===== config.mk =====
export PLATFORM = asap7
export DESIGN_NAME = mux8_rr_sched
export DESIGN_NICKNAME = d
export VERILOG_FILES = /design/src/rtl/mux8_rr_sched.sv
export SDC_FILE = /design/constraint.sdc
export NUM_CORES = 1
export LEC_CHECK = 0
export ABC_AREA = 0
export BUFFER_PORTS_ARGS = -buffer_cell BUFx2_ASAP7_75t_R
export CAP_MARGIN = 25
export CELL_PAD_IN_SITES_DETAIL_PLACEMENT = 2
export CELL_PAD_IN_SITES_GLOBAL_PLACEMENT = 2
export CORE_MARGIN = 0.5
export CORE_UTILIZATION = 41
export CORNER = TC
export DETAILED_ROUTE_END_ITERATION = 6
export PLACE_DENSITY_LB_ADDON = 0.1
export SYNTH_ARGS = -nofsm -noshare
export SYNTH_HDL_FRONTEND = slang
export SYNTH_SLANG_ARGS = --single-unit
export TNS_END_PERCENT = 100

===== constraint.sdc =====
# times in ps, capacitances in fF
create_clock -name clk -period 1500 [get_ports clk]
set_input_delay 150 -clock clk [delete_from_list [all_inputs] [get_ports clk]]
set_output_delay 150 -clock clk [all_outputs]
set_load 3 [all_outputs]

===== src/rtl/mux8_rr_sched.sv =====
`default_nettype none
// ============================================================================
// Module      : mux8_rr_sched
// Description : Round-robin scheduler sharing one 8:1 enable-gated mux
//               between 8 requesters. Drives registered select/enable and
//               a one-hot grant back to the requesters. A grant lasts while
//               the owner holds its request; on release the next pending
//               requester is granted at the same edge.
//               Optional macro MUX8_SCHED_TIMEOUT_EN bounds every grant to
//               HOLD_MAX cycles and pulses timeout on a forced release.
// Revision    : 1.0 - initial release
// ============================================================================
module mux8_rr_sched #(
    parameter int HOLD_MAX = 16,
    parameter int CNT_W    = 5
) (
    input  logic       clk,
    input  logic       rst_n,
    input  logic       arb_en,
    input  logic [7:0] req,
    output logic [2:0] sel,
    output logic       en,
    output logic [7:0] gnt,
    output logic       busy,
    output logic       timeout
);

    typedef enum logic [0:0] {
        ST_IDLE  = 1'b0,
        ST_GRANT = 1'b1
    } state_t;

    state_t      r_state;
    state_t      w_state_nxt;
    logic [2:0]  r_ptr;
    logic [2:0]  w_ptr_nxt;
    logic [2:0]  r_sel;
    logic [2:0]  w_sel_nxt;
    logic        r_en;
    logic        w_en_nxt;
    logic [7:0]  r_gnt;
    logic [7:0]  w_gnt_nxt;
    logic        w_grant_new;
    logic        w_timeout_nxt;

    logic        w_force;
    logic        w_release;
    logic [2:0]  w_scan_start;
    logic [7:0]  w_mask;
    logic [7:0]  w_cand;
    logic        w_found;
    logic [2:0]  w_win;

    // Rotating-priority pick: first set bit of cand scanning from start
    // upward, wrapping modulo 8. Returns {found, index}.
    function automatic logic [3:0] f_pick(input logic [7:0] cand,
                                          input logic [2:0] start);
        logic       found;
        logic [2:0] idx;
        logic [2:0] j;
        found = 1'b0;
        idx   = 3'd0;
        for (int k = 0; k < 8; k++) begin
            j = start + 3'(k);
            if (!found && cand[j]) begin
                found = 1'b1;
                idx   = j;
            end
        end
        return {found, idx};
    endfunction

`ifdef MUX8_SCHED_TIMEOUT_EN
    logic [CNT_W-1:0] r_hold_cnt;
    logic             r_timeout;

    // Forced release once the owner has held the path for HOLD_MAX cycles.
    assign w_force = (r_state == ST_GRANT) && req[r_sel] &&
                     (r_hold_cnt == CNT_W'(HOLD_MAX - 1));

    // Hold counter: cleared on every new grant, counts while a grant is held.
    always_ff @(posedge clk or negedge rst_n) begin
        if (!rst_n) begin
            r_hold_cnt <= '0;
        end else if (w_grant_new) begin
            r_hold_cnt <= '0;
        end else if (r_state == ST_GRANT) begin
            r_hold_cnt <= r_hold_cnt + 1'b1;
        end
    end

    // One-cycle pulse following a forced release.
    always_ff @(posedge clk or negedge rst_n) begin
        if (!rst_n) begin
            r_timeout <= 1'b0;
        end else begin
            r_timeout <= w_timeout_nxt;
        end
    end

    assign timeout = r_timeout;
`else
    // Sizing parameters only matter when grants are bounded.
    logic w_unused_cfg;
    assign w_unused_cfg = ^{32'(HOLD_MAX), 32'(CNT_W), w_timeout_nxt};
    assign w_force      = 1'b0;
    assign timeout      = 1'b0;
`endif

    // Release: owner dropped its request, or its time budget expired.
    assign w_release    = (r_state == ST_GRANT) && (!req[r_sel] || w_force);
    // On a release the search starts just after the released owner, which
    // is exactly the new ptr value; in IDLE it starts at the stored ptr.
    assign w_scan_start = (r_state == ST_GRANT) ? (r_sel + 3'd1) : r_ptr;
    // The released index sits out only the arbitration at its release edge.
    assign w_mask       = w_release ? (8'b1 << r_sel) : 8'b0;
    assign w_cand       = req & ~w_mask;
    assign {w_found, w_win} = f_pick(w_cand, w_scan_start);

    // Next-state and next-output decode for the IDLE/GRANT controller.
    always_comb begin
        w_state_nxt   = r_state;
        w_ptr_nxt     = r_ptr;
        w_sel_nxt     = r_sel;
        w_en_nxt      = r_en;
        w_gnt_nxt     = r_gnt;
        w_grant_new   = 1'b0;
        w_timeout_nxt = 1'b0;
        case (r_state)
            ST_IDLE: begin
                if (arb_en && w_found) begin
                    w_state_nxt = ST_GRANT;
                    w_sel_nxt   = w_win;
                    w_en_nxt    = 1'b1;
                    w_gnt_nxt   = 8'b1 << w_win;
                    w_grant_new = 1'b1;
                end
            end
            ST_GRANT: begin
                if (w_release) begin
                    w_ptr_nxt     = r_sel + 3'd1;
                    w_timeout_nxt = w_force;
                    if (arb_en && w_found) begin
                        // Back-to-back hand-over, no dead cycle on en.
                        w_sel_nxt   = w_win;
                        w_gnt_nxt   = 8'b1 << w_win;
                        w_grant_new = 1'b1;
                    end else begin
                        // sel keeps its last value while idle.
                        w_state_nxt = ST_IDLE;
                        w_en_nxt    = 1'b0;
                        w_gnt_nxt   = 8'b0;
                    end
                end
            end
            default: begin
                w_state_nxt = ST_IDLE;
                w_en_nxt    = 1'b0;
                w_gnt_nxt   = 8'b0;
            end
        endcase
    end

    // State, pointer and output registers.
    always_ff @(posedge clk or negedge rst_n) begin
        if (!rst_n) begin
            r_state <= ST_IDLE;
            r_ptr   <= 3'd0;
            r_sel   <= 3'd0;
            r_en    <= 1'b0;
            r_gnt   <= 8'b0;
        end else begin
            r_state <= w_state_nxt;
            r_ptr   <= w_ptr_nxt;
            r_sel   <= w_sel_nxt;
            r_en    <= w_en_nxt;
            r_gnt   <= w_gnt_nxt;
        end
    end

    assign sel  = r_sel;
    assign en   = r_en;
    assign gnt  = r_gnt;
    assign busy = (r_state == ST_GRANT);

endmodule
`default_nettype wire


==> results.cfg, run 1 <==
[status]
outcome = finished, final reports clean

[timing]
final-setup-viol-count = 0
fin_crit_sh = 0.417
drv_slew = 0
worstMarginPinSlew_ps = 187
fin_crit_ps = 626
tns_ps = 0
slew-limit-headroom = 0.416
max_clock_freq_mhz = 1600
clock_skew_ps = 2.75
hold_viol_final = 0
rsz0062_at_grt = false

[worst_setup_path]
cp-start-kind = flip-flop
critPathMaxFanout = 22
critical_path_required_ps = 1524
criticalPathCategory = reg2reg
crit_chain = NAND2x1 -> NAND2x1 -> OA211x2 -> OA211x2 -> AO21x2 -> OR5x1 -> OR3x1 -> AO33x2 -> OR3x1 -> OAI22x1
cp-startpoint = busy
cp.arrival_ps = 650
r2r_start = busy
crit_path_end_kind = flip-flop
critPathMaxStageDelay_ps = 135
cp_slowest_cell = DFFASRHQNx1
reg2reg_setup_slack_ps = 874

[detailed_routing]
vias = 2490
m2_length_um = 275
via_per_inst = 7.50
wl_m3_um = 381
wl_m4_um = 47
drc = 0
drtIter0Drc = 80
wl_um = 713
drt_pass1_iterations = 4
drtAntennaViolNets = 0
wire_per_inst_um = 2.15

[cts]
cts_sinks = 16
clk_latency_ps = 44
cts.path.max_buffers = 2
clockRootBuffer = BUFx2
htree_num_levels = 1
clkTransAtPathRegs_ps = 29
cts_buffers = 3
cts_resized = 0
ctsHoldBuffers = 0
postCtsSetupBuffers = 0
cts_tree = done

[floorplan]
die_x_um = 9.36
initial_core_util = 0.426
rows = 30
core_area_um2 = 67.4
num_io_pins = 25
dieArea_um2 = 87.6
fp.dieH_um = 9.36

[placement]
dp_hpwl_um = 581
place_congestion = 0.552
placed_cells = 328
placed_area_um2 = 31.7
port_buffers = 23

[logic_synthesis]
synth_compound_area_frac = 0.395
yosys.area_share.adder = 0
synth_simple_gate_area_share = 0.302
seq_area_frac_synth = 0.212
yosys_register_bits = 16
syn_avg_cell_area_um2 = 0.119
synth.distinct_cells = 40
synth_comb_area_leader = compound AO/OA/AOI/OAI gates
netlist_area_um2 = 28.7
yosysWarnings = 1
syn_inst = 241
synth_xor_area_frac = 0.0168

[finish]
finalInstanceArea_um2 = 32.1
drive_gt1_frac = 0.353
stdcell_count = 332
n_antenna_cell = 0
area_delta_synth_final_pct = 12.1
finalNetCount = 284
fillers = 491

[grt]
grt_pass1_vias = 2320
grt_max_degree = 23
grt_pass1_wl_um = 1140
overflow = 0
grt.total_usage = 0.102

[hold_path]
hp-start = gnt[3]
hp-class = reg2reg

[job]
drv_cap = 0
[cells by family (layout without fill, tap and decap cells)]
group,after synthesis,after routing
buf+inv,34,50
compound gates,97,97
flops,16,16
xor+xnor,3,3
other cells,2,17
simple gates,89,89
[per-stage QoR]
step                      setup slack (ps)  utilization  hold WS [ps]
after floorplan                       1004            -          55.3
after global placement                 894        0.471          57.3
after detailed placement               883        0.471          58.0
after CTS                              879        0.477          56.8
after global routing                   859        0.477          58.0
final                                  874        0.477          56.1
[critical path: cells and delay by family (launching register included)]
kind	cells	cell delay, ps
AO/OA/AOI/OAI	5	182
flip-flops	1	135
AND/OR/NAND/NOR	5	283
[path summary, 6_finish.rpt]
| kind | to | depth (start not counted) |
|---|---|---|
| max in group asynchronous | busy | 1 |
| min in group asynchronous | gnt[5] | 1 |
| worst max-delay path | gnt[3] | 10 |
| worst min register to register | gnt[3] | 1 |
| worst max register to register | gnt[3] | 10 |
| worst min-delay path | gnt[3] | 1 |
[routing by layer]
metal,part of all wire,track usage
M3,0.53,0.224
M7,0,0
M5,0.011,0.00979
M2,0.39,0.236
M6,0,0
M4,0.066,0.0178
[synth_stat cells (all sizes together)]
cell	count	area [um2]
AND2	14	1.28
OAI22	8	1.17
XOR2	1	0.160
AO22	1	0.131
AOI211	2	0.350
AO32	3	0.350
OR2	8	0.700
DFFASRHQN	16	6.07
OA22	1	0.146
OR5	1	0.117
OA31	2	0.437
NOR2	8	0.700
AND3	15	1.31
AOI21	7	0.816
AO33	1	0.146
BUF	11	1.02
AO221	6	0.875
NAND2	15	1.37
OR4	2	0.204
XNOR2	2	0.321
NOR3	3	0.481
AOI221	1	0.204
OA211	12	1.40
OA33	2	0.292
INV	23	1.04
AND4	4	0.408
AO21	22	1.94
OAI21	7	0.816
OR3	15	1.31
TIEHI	1	0.0437
NAND3	4	0.773
OA21	22	2.25
TIELO	1	0.0437
[cell type report]
type,count,area (um2),area share
Multi-Input combinational cell,189,20.5,0.637
Sequential cell,16,6.07,0.189
Tap cell,60,1.75,0.0545
Timing Repair Buffer,23,1.68,0.0522
Inverter,23,1.04,0.0322
Tie cell,17,0.744,0.0232
Clock buffer,4,0.394,0.0123
[registers in the layout (all words and copies together), names as in the netlist]
| signal | count |
|---|---|
| en | 1 |
| busy | 1 |
| sel | 3 |
| gnt | 8 |
| r_ptr | 3 |
[cells in the final DEF (no fill, tap or decap), types with 2 or more instances in the layout]
cell,instances
AND2x2,13
AND3x1,15
AND4x1,4
AO21x1,21
AO221x1,6
AO32x1,3
AOI211x1,2
AOI21x1,7
BUFx2,26
DFFASRHQNx1,16
INVx1,22
NAND2x1,14
NAND3x1,3
NOR2x1,8
NOR3x1,3
OA211x2,12
OA21x2,22
OA31x2,2
OA33x2,2
OAI21x1,7
OAI22x1,8
OR2x2,8
OR3x1,15
OR4x1,2
TIEHIx1,16
XNOR2x2,2
Power of run 1 is left out: the tool's default activity adds up to more than one toggle a clock period on the data nets, which glitch-free logic cannot reach.
==> inputs of run 2 (changes only) <==
--- a/config.mk
+++ b/config.mk
@@ -11,7 +11,7 @@
 export CELL_PAD_IN_SITES_DETAIL_PLACEMENT = 2
 export CELL_PAD_IN_SITES_GLOBAL_PLACEMENT = 2
 export CORE_MARGIN = 0.5
-export CORE_UTILIZATION = 41
+export CORE_UTILIZATION = 38
 export CORNER = TC
 export DETAILED_ROUTE_END_ITERATION = 6
 export PLACE_DENSITY_LB_ADDON = 0.1
==> constraint.sdc (replaced) <==
# times in ps, capacitances in fF
create_clock -name clk -period 620 [get_ports clk]
set_input_delay 62 -clock clk [delete_from_list [all_inputs] [get_ports clk]]
set_output_delay 62 -clock clk [all_outputs]
set_load 3 [all_outputs]
==> run 2 against run 1 <==
  * Core utilization decreased by 4.1 points
  * Sequential cell count stayed put
  * Global-route usage decreased by 0.17 points
  * Non-clock buffer count rose by 3
  * Final cell count grew 2.1%
  * Critical path depth unchanged
  * Sequential share of layout area is 0.22 points lower
  * Clock skew grew 1.3 ps
==> results.cfg, run 2 (synthesis gave the netlist of run 1 again) <==
[detailed_routing]
drc = 0
wl_um = 735
vias = 2483
drtIter0Drc = 56
via_per_inst = 7.32
wire_per_inst_um = 2.17
drtAntennaViolNets = 0
drt_pass1_iterations = 3

[timing]
hold_viol_final = 0
clock_skew_ps = 4.03
setup_ws_ps = 64.7
worstMarginPinSlew_ps = 104
tns_ps = 0
slew-limit-headroom = 0.674
rsz0062_at_grt = false
max_clock_freq_mhz = 1800
final-setup-viol-count = 0
hold-worst-slack_ps = 17.8
fin_crit_ps = 555
drv_slew = 0
fin_crit_sh = 0.896

[floorplan]
dieArea_um2 = 93.8
initial_core_util = 0.384
num_io_pins = 25
fp.dieH_um = 9.69
core_area_um2 = 74.6
rows = 32
die_x_um = 9.69

[worst_setup_path]
cp-start-kind = flip-flop
reg2regPathDepth = 10
critical_path_required_ps = 645
crit_buf_inv = 0
crit_chain = NAND2x1 -> NAND2x1 -> OA211x2 -> OA211x2 -> AO21x2 -> OR5x1 -> OR3x1 -> AO33x2 -> OR3x1 -> OAI22x1
r2r_start = busy
critPathMaxStageDelay_ps = 95
critPathTopFamily = simple AND/OR/NAND/NOR gates
cp_slowest_cell = DFFASRHQNx1
worstReg2RegEnd = gnt[3]
criticalPathCategory = reg2reg
critPathMaxFanout = 13
cp.arrival_ps = 581
crit_path_end_kind = flip-flop
reg2reg_setup_slack_ps = 65

[grt]
grt_pass1_vias = 2298
grt_max_degree = 17
grt.total_usage = 0.100
overflow = 0
grt_pass1_wl_um = 1150

[cts]
cts_sinks = 16
htree_num_levels = 1
cts.path.max_buffers = 2
cts_resized = 0
clk_latency_ps = 45
clockRootBuffer = BUFx2
postCtsSetupBuffers = 0
ctsHoldBuffers = 0
cts_tree = done
clkTransAtPathRegs_ps = 31
cts_buffers = 3

[finish]
area_delta_synth_final_pct = 13.4
n_antenna_cell = 0
drive_gt1_frac = 0.360
fillers = 506
stdcell_count = 339
largest_reg_flops = 8
finalNetCount = 287
mostFrequentLayoutCell = BUFx2
final_cell_mix = BUFx2 (26), INVx1 (22), OA21x2 (22)

[placement]
placed_cells = 335
place_congestion = 0.529
dp_hpwl_um = 591
pre_cts_slack_ps = 75.1
port_buffers = 23

[status]
outcome = finished, final reports clean

[job]
drv_cap = 0

[hold_path]
hp-class = in2async
## run 2: cell types whose count changed in the layout (fill, tap and decap cells not counted)
cell / delta
BUFx3: +3
## run 2: worst max-delay path by stage
stage	from	to	slack, ps	cells after the start
finish	busy	gnt[3]	65	10
global route	busy	gnt[1]	53	10
CTS	busy	gnt[3]	69	10
detailed placement	busy	gnt[3]	75	10
global placement	busy	gnt[3]	86	10
floorplan	busy	gnt[1]	132	12
## run 2: cell type report
class	count	area [um2]	share of cell area
tap	64	1.87	0.0574
clock buffer	4	0.394	0.0121
multi-input combinational	189	20.5	0.629
sequential	16	6.07	0.187
inverter	23	1.04	0.0319
tie	17	0.744	0.0229
timing repair buffer	26	1.94	0.0597
## run 2: metrics by stage
stage	utilization	area, um2
after floorplan	-	29.3
after global placement	0.430	32.1
after detailed placement	0.430	32.1
after CTS	0.435	32.5
after global routing	0.435	32.5
final	0.435	32.5
## run 2: worst reg2reg max path: stages, from the launching register on
cell,delay (ps)
DFFASRHQNx1,95
NAND2x1,57
NAND2x1,54
OA211x2,49
OA211x2,36
AO21x2,36
OR5x1,72
OR3x1,36
AO33x2,45
OR3x1,38
OAI22x1,18
## run 2: per-layer routing
metal | track usage | routed length, um | vias to the layer above
M1 | - | - | 940
M2 | 0.231 | 302 | 1440
M7 | 0 | 0 | -
M4 | 0.0171 | 37 | 16
M6 | 0 | 0 | 0
M5 | 0.0103 | 7 | 0
M3 | 0.221 | 387 | 87
Power of run 2 is left out for the same reason.
==> inputs of run 3 (changes only) <==
--- a/config.mk
+++ b/config.mk
@@ -6,14 +6,14 @@
 export NUM_CORES = 1
 export LEC_CHECK = 0
 export ABC_AREA = 0
-export BUFFER_PORTS_ARGS = -buffer_cell BUFx2_ASAP7_75t_R
 export CAP_MARGIN = 25
 export CELL_PAD_IN_SITES_DETAIL_PLACEMENT = 2
 export CELL_PAD_IN_SITES_GLOBAL_PLACEMENT = 2
 export CORE_MARGIN = 0.5
-export CORE_UTILIZATION = 38
+export CORE_UTILIZATION = 41
 export CORNER = TC
 export DETAILED_ROUTE_END_ITERATION = 6
+export DONT_BUFFER_PORTS = 1
 export PLACE_DENSITY_LB_ADDON = 0.1
 export SYNTH_ARGS = -nofsm -noshare
 export SYNTH_HDL_FRONTEND = slang
==> run 3 against run 2 <==
  * First-iteration DRC count is 8.9% higher
  * Critical path depth unchanged
  * Core utilization is 2.2 points higher
  * Fmax rose by 3.5%
  * Non-clock buffer count shrank 22
  * Clock skew rose by 0.55 ps
  * Via count shrank 4.3%
  * Hold slack gained 0.25 ps
  * Global-route usage is 0.065 points lower
  * Largest cell class unchanged
==> results.cfg, run 3 (synthesis gave the netlist of run 1 again) <==
[detailed_routing]
vias = 2377
wl_m3_um = 360
drtIter0Drc = 61
via_per_inst = 7.59
wl_m4_um = 39
drtAntennaViolNets = 0
m2_length_um = 287
wire_per_inst_um = 2.23
drt_pass1_iterations = 4
drc = 0
wl_um = 698
topRoutingLayerUsed = M5

[finish]
area_delta_synth_final_pct = 7.58
final_cell_mix = INVx1 (22), OA21x2 (22), AO21x1 (21)
n_antenna_cell = 0
fillers = 461
largest_reg_flops = 8
drive_gt1_frac = 0.304
finalNetCount = 265

[worst_setup_path]
critical_path_required_ps = 645
r2r_start = busy
criticalPathCategory = reg2reg
reg2regPathDepth = 10
reg2reg_setup_slack_ps = 84
worstReg2RegEnd = gnt[1]
critPathMaxFanout = 13
cp.arrival_ps = 561
crit_path_end_kind = flip-flop
cp-start-kind = flip-flop

[status]
outcome = finished, final reports clean

[timing]
clock_skew_ps = 4.58
tns_ps = 0
rsz0062_at_grt = false
hold_viol_final = 0
drv_slew = 0
max_clock_freq_mhz = 1860
final-setup-viol-count = 0
worstMarginPinSlew_ps = 107
fin_crit_sh = 0.865
slew-limit-headroom = 0.665
fin_crit_ps = 536

[job]
drv_cap = 0

[cts]
htree_num_levels = 1
clk_latency_ps = 46
cts_sinks = 16
clkTransAtPathRegs_ps = 30
clockRootBuffer = BUFx2
cts_buffers = 3
cts_tree = done
cts.path.max_buffers = 2

[placement]
dp_hpwl_um = 574
port_buffers = 0
place_congestion = 0.549

[floorplan]
die_x_um = 9.36
fp.dieH_um = 9.36
dieArea_um2 = 87.6
rows = 30
num_io_pins = 25
initial_core_util = 0.426
core_area_um2 = 67.4

[grt]
grt_pass1_wl_um = 1100
overflow = 0
grt.total_usage = 0.0995
grt_max_degree = 19
grt_pass1_vias = 2196

[hold_path]
hp-class = in2async
run 3: cell count changes in the layout (fill, tap and decap cells not counted):
cell,previous run,this run
BUFx3,3,2
BUFx2,26,4
BUFx6f,0,1
run 3: repair_timing:
action | 4_1_cts | 5_1_grt
hold buffers | 1 | 0
endpoints found under the hold margin | 16 | 0
setup buffers | 0 | 0
resized for setup | 0 | 0
run 3: worst max path at each step:
stage	startpoint	cells past startpoint	slack [ps]	to
2_1_floorplan	busy	12	132	gnt[1]
5_1_grt	busy	11	72	gnt[1]
3_5_place_dp	sel[0]	10	93	gnt[1]
6_report	busy	10	84	gnt[1]
3_3_place_gp	sel[0]	10	99	gnt[1]
4_1_cts	sel[0]	10	87	gnt[1]
run 3: final cells by class:
cell class                      instances  area, um2  area share
Inverter                               23       1.04      0.0336
Multi-Input combinational cell        189       20.5       0.663
Tap cell                               60       1.75      0.0567
Sequential cell                        16       6.07       0.197
Clock buffer                            4      0.394      0.0128
Tie cell                               17      0.744      0.0241
Timing Repair Buffer                    4      0.394      0.0128
run 3: layer usage:
layer,track usage,vias up
M1,-,896
M2,0.233,1364
M3,0.207,106
M4,0.0221,11
M5,0.0176,0
M6,0,0
M7,0,-
run 3: stage by stage:
| step | utilization | setup WS [ps] | hold slack (ps) | cell area [um2] | instances |
|---|---|---|---|---|---|
| 2_1_floorplan | - | 132 | 40.8 | 29.3 | 256 |
| 5_1_grt | 0.458 | 72.3 | 17.5 | 30.8 | 313 |
| 3_5_place_dp | 0.451 | 92.5 | 41.1 | 30.4 | 308 |
| 6_report | 0.458 | 83.7 | 18.1 | 30.8 | 313 |
| 3_3_place_gp | 0.451 | 99.2 | 41.0 | 30.4 | 308 |
| 4_1_cts | 0.458 | 87.2 | 17.4 | 30.8 | 313 |
run 3: critical path, cell delays in order, from the launching register on:
cell         delay [ps]
DFFASRHQNx1          84
NAND2x1              51
NAND2x1              52
OA211x2              48
OA211x2              35
AO21x2               35
OR5x1                72
OR3x1                36
AO33x2               45
OR3x1                38
OAI22x1              18
Power of run 3 is left out for the same reason.
